[src/rtl/float_to_fixed_iter.sv]
// Iterative IEEE-754 single -> signed 32-bit fixed-point converter, one shift per cycle.
// Define FTF_SATURATE_EN to saturate overflow/Inf/NaN results by sign instead of 0x80000000.
module float_to_fixed_iter (
    input  logic        clk,
    input  logic        rst,
    input  logic        in_valid,
    output logic        in_ready,
    input  logic [31:0] float_in,
    input  logic [4:0]  fixpointpos,
    output logic        out_valid,
    input  logic        out_ready,
    output logic [31:0] fixed_out,
    output logic        overflow
);

    typedef enum logic [1:0] {IDLE, SHIFT, NEG, DONE} state_t;

    state_t      state_q, state_d;
    logic        sign_q, sign_d;
    logic        left_q, left_d;
    logic [31:0] mag_q, mag_d;
    logic [4:0]  cnt_q, cnt_d;
    logic [31:0] fixed_q, fixed_d;
    logic        ovf_q, ovf_d;

    logic [7:0]        in_exp;
    logic [22:0]       in_man;
    logic              in_sign;
    logic signed [9:0] s_w;
    logic [4:0]        s_neg;
    logic [4:0]        cnt_calc;
    logic              ovf_calc;
    logic [31:0]       sat_val;

    assign in_sign = float_in[31];
    assign in_exp  = float_in[30:23];
    assign in_man  = float_in[22:0];

    // Left-shift count relative to the integer LSB; range -149..135 for finite inputs.
    assign s_w   = $signed({2'b00, in_exp}) + $signed({5'b00000, fixpointpos}) - 10'sd150;
    // |s| <= 24 whenever it is used, so 5-bit negation is exact.
    assign s_neg = 5'd0 - s_w[4:0];

    always_comb begin
        cnt_calc = s_w[4:0];
        if (s_w < 0)
            cnt_calc = (s_w < -10'sd24) ? 5'd24 : s_neg;
    end

    // s == 8 only fits for exactly -2^31.
    assign ovf_calc = (in_exp == 8'hFF) || (s_w > 10'sd8) ||
                      ((s_w == 10'sd8) && (!in_sign || (in_man != 23'd0)));

`ifdef FTF_SATURATE_EN
    assign sat_val = in_sign ? 32'h8000_0000 : 32'h7FFF_FFFF;
`else
    assign sat_val = 32'h8000_0000;
`endif

    always_comb begin
        state_d = state_q;
        sign_d  = sign_q;
        left_d  = left_q;
        mag_d   = mag_q;
        cnt_d   = cnt_q;
        fixed_d = fixed_q;
        ovf_d   = ovf_q;
        case (state_q)
            IDLE: begin
                if (in_valid) begin
                    sign_d = in_sign;
                    mag_d  = {8'd0, 1'b1, in_man};
                    left_d = !s_w[9];
                    if (in_exp == 8'd0) begin
                        fixed_d = 32'd0;
                        ovf_d   = 1'b0;
                        state_d = DONE;
                    end else if (ovf_calc) begin
                        fixed_d = sat_val;
                        ovf_d   = 1'b1;
                        state_d = DONE;
                    end else begin
                        cnt_d   = cnt_calc;
                        state_d = (cnt_calc != 5'd0) ? SHIFT : NEG;
                    end
                end
            end
            SHIFT: begin
                mag_d = left_q ? (mag_q << 1) : (mag_q >> 1);
                cnt_d = cnt_q - 5'd1;
                if (cnt_q == 5'd1)
                    state_d = NEG;
            end
            NEG: begin
                fixed_d = sign_q ? (32'd0 - mag_q) : mag_q;
                ovf_d   = 1'b0;
                state_d = DONE;
            end
            DONE: begin
                if (out_ready)
                    state_d = IDLE;
            end
            default: state_d = IDLE;
        endcase
    end

    always_ff @(posedge clk) begin
        if (rst) begin
            state_q <= IDLE;
            sign_q  <= 1'b0;
            left_q  <= 1'b0;
            mag_q   <= 32'd0;
            cnt_q   <= 5'd0;
            fixed_q <= 32'd0;
            ovf_q   <= 1'b0;
        end else begin
            state_q <= state_d;
            sign_q  <= sign_d;
            left_q  <= left_d;
            mag_q   <= mag_d;
            cnt_q   <= cnt_d;
            fixed_q <= fixed_d;
            ovf_q   <= ovf_d;
        end
    end

    assign in_ready  = (state_q == IDLE);
    assign out_valid = (state_q == DONE);
    assign fixed_out = fixed_q;
    assign overflow  = ovf_q;

endmodule
[config.mk]
export PLATFORM = ihp-sg13g2
export DESIGN_NAME = float_to_fixed_iter
export DESIGN_NICKNAME = d
export VERILOG_FILES = /design/src/rtl/float_to_fixed_iter.sv
export SDC_FILE = /design/constraint.sdc
export NUM_CORES = 1
export LEC_CHECK = 0
export ABC_AREA = 1
export BUFFER_PORTS_ARGS = -buffer_cell sg13g2_buf_4
export CELL_PAD_IN_SITES_DETAIL_PLACEMENT = 1
export CELL_PAD_IN_SITES_GLOBAL_PLACEMENT = 1
export CORE_ASPECT_RATIO = 1.75
export CORE_MARGIN = 20
export CORE_UTILIZATION = 48
export DETAILED_ROUTE_END_ITERATION = 8
export HOLD_SLACK_MARGIN = 0.03
export PLACE_DENSITY_LB_ADDON = 0.15
export SYNTH_ARGS = -nofsm -noshare
export SYNTH_HDL_FRONTEND = slang
export SYNTH_SLANG_ARGS = --single-unit
[constraint.sdc]
create_clock -name clk -period 2.89 [get_ports clk]
set_input_delay 0.578 -clock clk [delete_from_list [all_inputs] [get_ports clk]]
set_output_delay 0.578 -clock clk [all_outputs]
set_load 0.05 [all_outputs]
==> run_results.csv, run 1 <==
group,metric,value,unit
clock_tree,clock_sink_count,74,
placed_design,placement.io_buffers,75,
floorplan,floorplan.initialDensity,49.1,%
clock_tree,clk_pin_slew_worst_paths,0.03,ns
grt,grt_first_pass_wirelength,35.2,mm
timing,period_minus_slack,2.41,ns
logic_synthesis,synth.distinct_cells,30,
power_and_ir_drop,powerDensity,333,nW/um2
power_and_ir_drop,p_switching,1.06,mW
timing,fanout_violations,1,
power_and_ir_drop,cellLeakagePower,402,nW
finish,layout.nets,911,
logic_synthesis,post-synth-top-area-cell,"dfrbpq_1",
timing,rsz0062_at_grt,"no",
logic_synthesis,avgSynthCellArea,13.0,um2
floorplan,die-area,31800,um2
logic_synthesis,synth-warning-count,1,
floorplan,dieHeight,221,um
clock_tree,cts_setup_buffers,0,
worst_setup_path,cp_data_arrival_time,2.56,ns
route,metal3WireLength,8.39,mm
clock_tree,tritoncts,"built",
timing,slew_viol_final,0,
logic_synthesis,synthTopCellsByCount,"121 x a21oi_1, 103 x nand2_1, 74 x dfrbpq_1, 73 x nand3_1, 67 x inv_1",
clock_tree,clock_tree.root_cell,"buf_8",
timing,worst_pin_slew,0.426,ns
timing,final-hold-violation-count,0,
route,routed-via-count,5245,
logic_synthesis,postSynthRegisterBits,74,
min_path,count_of_cells_along_the_worst_hold_path,2,
logic_synthesis,yosys.cell_count.top_type,"a21oi_1",
clock_tree,total_of_hold_buffers_inserted_after_clock_tree_synthesis,0,
worst_setup_path,timing.critical_path.fanout_max,8,
route,drt_pre_antenna_iters,4,
worst_setup_path,reg2reg_slack,0.54,ns
clock_tree,cts-root-to-sink-buffers,2,
timing,finalSetupTns,0,ns
min_path,hp-start,"fixed_out[15]",
min_path,min_path_type,"reg2reg",
grt,grt_overflow_total,0,
route,route.layer.metal2.wl,12.8,mm
finish,synthToLayoutAreaGrowth,26.7,%
power_and_ir_drop,power_frac_clock,31.1,%
worst_setup_path,start_kind,"input pin",
finish,final-seq-area,3630,um2
logic_synthesis,synth_flop_cell,"dfrbpq_1",
floorplan,die_w,144,um
power_and_ir_drop,p_seq_share,44.3,%
grt,grt_max_degree,17,
clock_tree,cts-buffers-inserted,17,
grt,via_count_of_the_first_global_routing_pass,5227,
power_and_ir_drop,int_pwr,2.73,mW
logic_synthesis,synth.top_cells.by_area,"dfrbpq_1 40%, a21oi_1 12%, nand2_1 8.3%",
clock_tree,clk_latency,0.30,ns
route,antenna_violating_nets_post_route,0,
finish,n_fill_cell,1323,
timing,timing.final.setup_violations,0,
logic_synthesis,mappedNetlistArea,9010,um2
timing,worst_slew_margin_rel,83.0,%
finish,multi_input_comb_area,4600,um2
clock_tree,cts_resized,0,
placed_design,gp_congestion,0.530,
min_path,hold_end,"fixed_out[15]",
grt,globalRouteTotalUtil,9.96,%
route,routed-wl-metal4,1.21,mm
floorplan,fp-row-count,47,
run_status,violations,"max-fanout violations",
logic_synthesis,synth_top_area_share,40.2,%
timing,clock-skew-final,0.00712,ns
route,drt_iter0_markers,239,
run,drv.max_cap_violation_count,0,
worst_setup_path,critPathCaptureType,"flip-flop",
timing,max_freq,416,MHz
grt,antenna_violations_before_repair,0,
timing,post-route-period-util,83.3,%
worst_setup_path,reg2reg_from,"mag_q[1]",
power_and_ir_drop,ir_worst_vdd,3.64,mV
route,avgViaCountPerCell,6.00,
route,routed_wirelength,22.4,mm
worst_setup_path,worstSetupPathType,"in2reg",
route,post_route_drc_violation_count,0,
power_and_ir_drop,power.share.combinational,24.5,%
floorplan,well_tap_count,0,
placed_design,post-dp-hpwl,17.7,mm
finish,post_route_cells_drive_above_1_share,12.2,%
finish,final_core_util,62.3,%
run_status,run_status,"finished with violations",
logic_synthesis,post_synthesis_sequential_area_ratio,40.2,%
logic_synthesis,syn-instance-count,693,
route,route.detailed.wl_per_inst,25.6,um
worst_setup_path,rr_worst_depth,16,
worst_setup_path,crit_required,3.04,ns
finish,number_of_inserted_diodes,0,
floorplan,core_area,18300,um2
clock_tree,cts-htree-levels,4,
worst_setup_path,worst_r2r_endpoint,"fixed_out[22]",
floorplan,pin_count,76,
power_and_ir_drop,switching_share,28.0,%
[per-stage QoR]
| stage | area, um2 | setup WS [ns] | hold WS [ns] | cells | total power, mW |
|---|---|---|---|---|---|
| floorplan | 9540 | 0.765 | 0.284 | 766 | 2.32 |
| global placement | 10600 | 0.284 | 0.299 | 851 | 2.57 |
| detailed placement | 10600 | 0.162 | 0.302 | 851 | 2.61 |
| CTS | 11400 | 0.458 | 0.311 | 874 | 3.82 |
| global route | 11400 | 0.230 | 0.333 | 874 | 3.98 |
| finish | 11400 | 0.484 | 0.306 | 874 | 3.80 |
[registers in the layout (all words and copies together) (netlist names)]
name,cells
mag_q,32
overflow,1
fixed_out,32
sign_q,1
left_q,1
state_q,2
cnt_q,5
[power by group through the flow]
stage                     clock network (mW)  logic (mW)  registers (mW)
after floorplan                            0       0.588            1.73
after global placement                     0       0.883            1.69
after detailed placement                   0       0.917            1.70
after CTS                               1.20       0.932            1.69
after global routing                    1.24        1.04            1.70
final                                   1.18       0.932            1.68
[per-layer routing]
| metal | GRT usage (%) | part of all wire (%) | vias up |
|---|---|---|---|
| Metal5 | 0 | 0 | - |
| Metal2 | 28.6 | 57 | 2373 |
| Metal1 | - | - | 2719 |
| Metal3 | 12.8 | 38 | 153 |
| Metal4 | 0.116 | 5.4 | 0 |
[cell families after synthesis]
family                    after synthesis  synth area share, %
and+or+nand+nor                       268                 25.2
AOI/OAI and AO/OA                     216                 22.6
buffers and inverters                 114                 8.58
DFF                                    74                 40.2
xor gates and xnor gates               20                 3.22
other                                   1               0.0806
[layout make-up]
cell class	instances	share of cell area, %
inverters	68	3.26
repair buffers	131	13.1
clock buffers	17	6.56
clock inverters	6	0.286
flip-flops and latches	74	31.8
multi-input cells	504	40.3
tie cells	74	4.70
[layout by cell type, fill, tap and decap left out]
cell type,instances
inv_2,1
nor2_1,42
nor2_2,3
nand3b_1,11
buf_1,56
nand2_2,5
nor2b_1,3
a221oi_1,2
a21oi_1,121
nand2b_1,4
nor3_2,3
a21o_1,2
or2_1,1
a22oi_1,26
dfrbpq_1,74
buf_16,16
inv_1,73
a21oi_2,3
nand2_1,103
nand3_1,73
buf_8,1
xor2_1,9
xnor2_1,11
nor3_1,5
tiehi,74
nand4_1,6
nor4_1,8
and3_1,1
o21ai_1,62
buf_4,75
[critical path, cell delays in order]
cell	delay (ns)
buf_4	0.07
xnor2_1	0.14
nand2_1	0.12
o21ai_1	0.16
nand2_1	0.07
nand2_1	0.06
nand2_1	0.05
nand2_1	0.08
nand2_1	0.09
nand3_1	0.05
nand2_1	0.08
nor2_1	0.07
nand2_1	0.07
nand2_1	0.05
nand2b_1	0.13
nand3_1	0.06
buf_1	0.18
buf_1	0.21
nand3_1	0.13
a21oi_1	0.11
[worst max-delay path by stage]
stage / from / to / slack (ns) / cells after the start
finish: float_in[24] / overflow / 0.48 / 20
global route: float_in[24] / overflow / 0.23 / 20
CTS: float_in[14] / overflow / 0.46 / 16
detailed placement: float_in[14] / overflow / 0.16 / 16
global placement: float_in[14] / fixed_out[13] / 0.28 / 16
floorplan: float_in[24] / fixed_out[24] / 0.77 / 18
Power figures use the tool's default switching activity.
==> inputs of run 2 (changes only) <==
--- a/config.mk
+++ b/config.mk
@@ -11,7 +11,7 @@
 export CELL_PAD_IN_SITES_GLOBAL_PLACEMENT = 1
 export CORE_ASPECT_RATIO = 1.75
 export CORE_MARGIN = 20
-export CORE_UTILIZATION = 48
+export CORE_UTILIZATION = 40
 export DETAILED_ROUTE_END_ITERATION = 8
 export HOLD_SLACK_MARGIN = 0.03
 export PLACE_DENSITY_LB_ADDON = 0.15
==> constraint.sdc (replaced) <==
create_clock -name clk -period 2.1 [get_ports clk]
set_input_delay 0.42 -clock clk [delete_from_list [all_inputs] [get_ports clk]]
set_output_delay 0.42 -clock clk [all_outputs]
set_load 0.05 [all_outputs]
==> run 2 against run 1 <==
Compared with the run above: wire length grew 2.5%; highest routed layer unchanged; critical path depth shrank 3; global-route usage down 1.5 points; non-clock buffer count up 61; register-to-register slack worse by 0.50 ns; critical path type is now reg2reg; core utilization shrank 7.2 points; the run still ends with max-fanout violations unresolved; largest cell class unchanged; clock skew shrank 0.0013 ns; largest power group unchanged; final cell count up 7.0%; count of clock-buffer cells in the layout did not move; die area grew 15%; hold slack worse by 0.019 ns.
==> run_results.csv, run 2 (same netlist as run 1, synthesis figures left out) <==
group,metric,value,unit
worst_setup_path,worst_path_most_repeated_cell,"nand2_2",
timing,timing.final.setup_violations,0,
route,post_route_drc_violation_count,0,
clock_tree,cts-root-to-sink-buffers,2,
run,drv.max_cap_violation_count,0,
floorplan,well_tap_count,0,
placed_design,gp_congestion,0.535,
power_and_ir_drop,post-layout-total-power,5.37,mW
grt,globalRouteTotalUtil,8.51,%
clock_tree,clk_latency,0.30,ns
run_status,violations,"max-fanout violations",
finish,post_route_cells_drive_above_1_share,13.8,%
power_and_ir_drop,ir_worst_vdd,14.5,mV
power_and_ir_drop,p_switching,1.52,mW
clock_tree,clock_sink_count,74,
clock_tree,total_of_hold_buffers_inserted_after_clock_tree_synthesis,0,
route,route.detailed.wl_per_inst,24.5,um
timing,period_minus_slack,2.06,ns
route,drt_pre_antenna_iters,4,
worst_setup_path,cp_top_delay_family,"simple AND/OR/NAND/NOR gates",
grt,antenna_violations_before_repair,0,
worst_setup_path,cp_slowest_stage_delay,0.21,ns
finish,layout.nets,972,
grt,grt_max_degree,17,
worst_setup_path,rr_worst_depth,17,
worst_setup_path,timing.critical_path.from,"mag_q[2]",
clock_tree,tritoncts,"built",
finish,synthToLayoutAreaGrowth,33.5,%
placed_design,placement.io_buffers,75,
route,routed_wirelength,22.9,mm
worst_setup_path,worst_r2r_endpoint,"fixed_out[28]",
worst_setup_path,worstSetupPathType,"reg2reg",
grt,via_count_of_the_first_global_routing_pass,5468,
floorplan,dieHeight,239,um
floorplan,die_w,153,um
grt,grt_overflow_total,0,
timing,max_freq,486,MHz
floorplan,pin_count,76,
timing,final-hold-violation-count,0,
power_and_ir_drop,p_seq_share,43.1,%
timing,fanout_violations,1,
timing,clock-skew-final,0.00584,ns
worst_setup_path,cp_num_buf_inv,3,
worst_setup_path,cp_data_arrival_time,2.23,ns
power_and_ir_drop,cellLeakagePower,580,nW
route,antenna_violating_nets_post_route,0,
power_and_ir_drop,power_frac_clock,30.6,%
timing,slew_viol_final,0,
min_path,min_path_type,"in2reg",
worst_setup_path,crit_path_cell_trace,"inv_2 > nand4_1 > nor2_2 > nand2_2 > nor2_2 > nand3_1 > nor3_2 > buf_1 > nand2_2 > nand2_2 > nand4_1 > buf_4 > nor3_2 > nand2_2 > a21oi_1 > o21ai_1 > a21oi_2",
power_and_ir_drop,powerDensity,447,nW/um2
finish,most-common-layout-cells,"120 x a21oi_1, 107 x buf_1, 99 x nand2_1",
timing,post-route-period-util,98.0,%
clock_tree,clk_pin_slew_worst_paths,0.03,ns
worst_setup_path,crit_required,2.27,ns
worst_setup_path,reg2reg_from,"mag_q[2]",
worst_setup_path,timing.critical_path.fanout_max,6,
grt,grt_first_pass_wirelength,36.1,mm
power_and_ir_drop,switching_share,28.3,%
worst_setup_path,endpoint,"fixed_out[28]",
clock_tree,clock_tree.root_cell,"buf_8",
clock_tree,cts-htree-levels,4,
power_and_ir_drop,int_pwr,3.85,mW
power_and_ir_drop,power.share.combinational,26.3,%
floorplan,core_area,21800,um2
floorplan,fp-row-count,51,
worst_setup_path,critPathCaptureType,"flip-flop",
worst_setup_path,start_kind,"flip-flop",
run_status,run_status,"finished with violations",
timing,worst_pin_slew,0.326,ns
route,avgViaCountPerCell,5.80,
route,routed-via-count,5419,
timing,rsz0062_at_grt,"yes",
worst_setup_path,reg2reg_slack,0.04,ns
finish,number_of_inserted_diodes,0,
placed_design,post-dp-hpwl,18.5,mm
worst_setup_path,path_depth,17,
worst_setup_path,cp_slowest_cell,"dfrbpq_1",
floorplan,floorplan.initialDensity,41.3,%
floorplan,die-area,36600,um2
route,drt_iter0_markers,202,
timing,worst_slew_margin_rel,87.0,%
finish,final_core_util,55.1,%
finish,mostFrequentLayoutCell,"a21oi_1",
clock_tree,cts-buffers-inserted,17,
run 2: worst min-delay path by stage:
stage / depth (start not counted) / start / endpoint
2_1_floorplan: 2 / mag_q[29] / mag_q[29]
3_3_place_gp: 2 / fixed_out[29] / fixed_out[29]
3_5_place_dp: 2 / fixed_out[2] / fixed_out[2]
4_1_cts: 2 / rst / state_q[0]
5_1_grt: 2 / rst / cnt_q[3]
6_report: 2 / rst / state_q[0]
run 2: routing by layer:
metal	track usage (%)	wire length, um	vias to the layer above
Metal3	11.8	9170	123
Metal4	0	701	0
Metal5	0	0	-
Metal1	-	-	2829
Metal2	23.7	13000	2467
run 2: metrics by stage:
stage	cells	area [um2]	setup WS, ns	setup TNS, ns	hold WS, ns
after floorplan	766	9540	0.133	0	0.284
after global placement	901	11100	-0.216	-7.19	0.297
after detailed placement	901	11100	-0.222	-5.91	0.299
after CTS	924	11900	0.0678	0	0.276
after global routing	935	12000	-0.139	-0.623	0.271
final	935	12000	0.0413	0	0.287
run 2: repair_timing:
| item | 4_1_cts | 5_1_grt |
|---|---|---|
| endpoints found under the setup margin | 0 | 30 |
| setup buffers | 0 | 11 |
| gates resized for setup | 0 | 12 |
run 2: power groups by stage:
stage / Sequential (mW) / Clock (mW) / Combinational (mW)
finish: 2.31 / 1.65 / 1.41
global route: 2.34 / 1.72 / 1.57
CTS: 2.32 / 1.67 / 1.38
detailed placement: 2.33 / 0 / 1.37
global placement: 2.32 / 0 / 1.32
floorplan: 2.38 / 0 / 0.810
run 2: cell type report:
| cell class | instances | area (um2) |
|---|---|---|
| Clock inverter | 6 | 32.7 |
| Timing Repair Buffer | 192 | 2060 |
| Multi-Input combinational cell | 504 | 4640 |
| Sequential cell | 74 | 3630 |
| Fill cell | 1617 | 9810 |
| Tie cell | 74 | 537 |
| Inverter | 68 | 376 |
| Clock buffer | 17 | 749 |
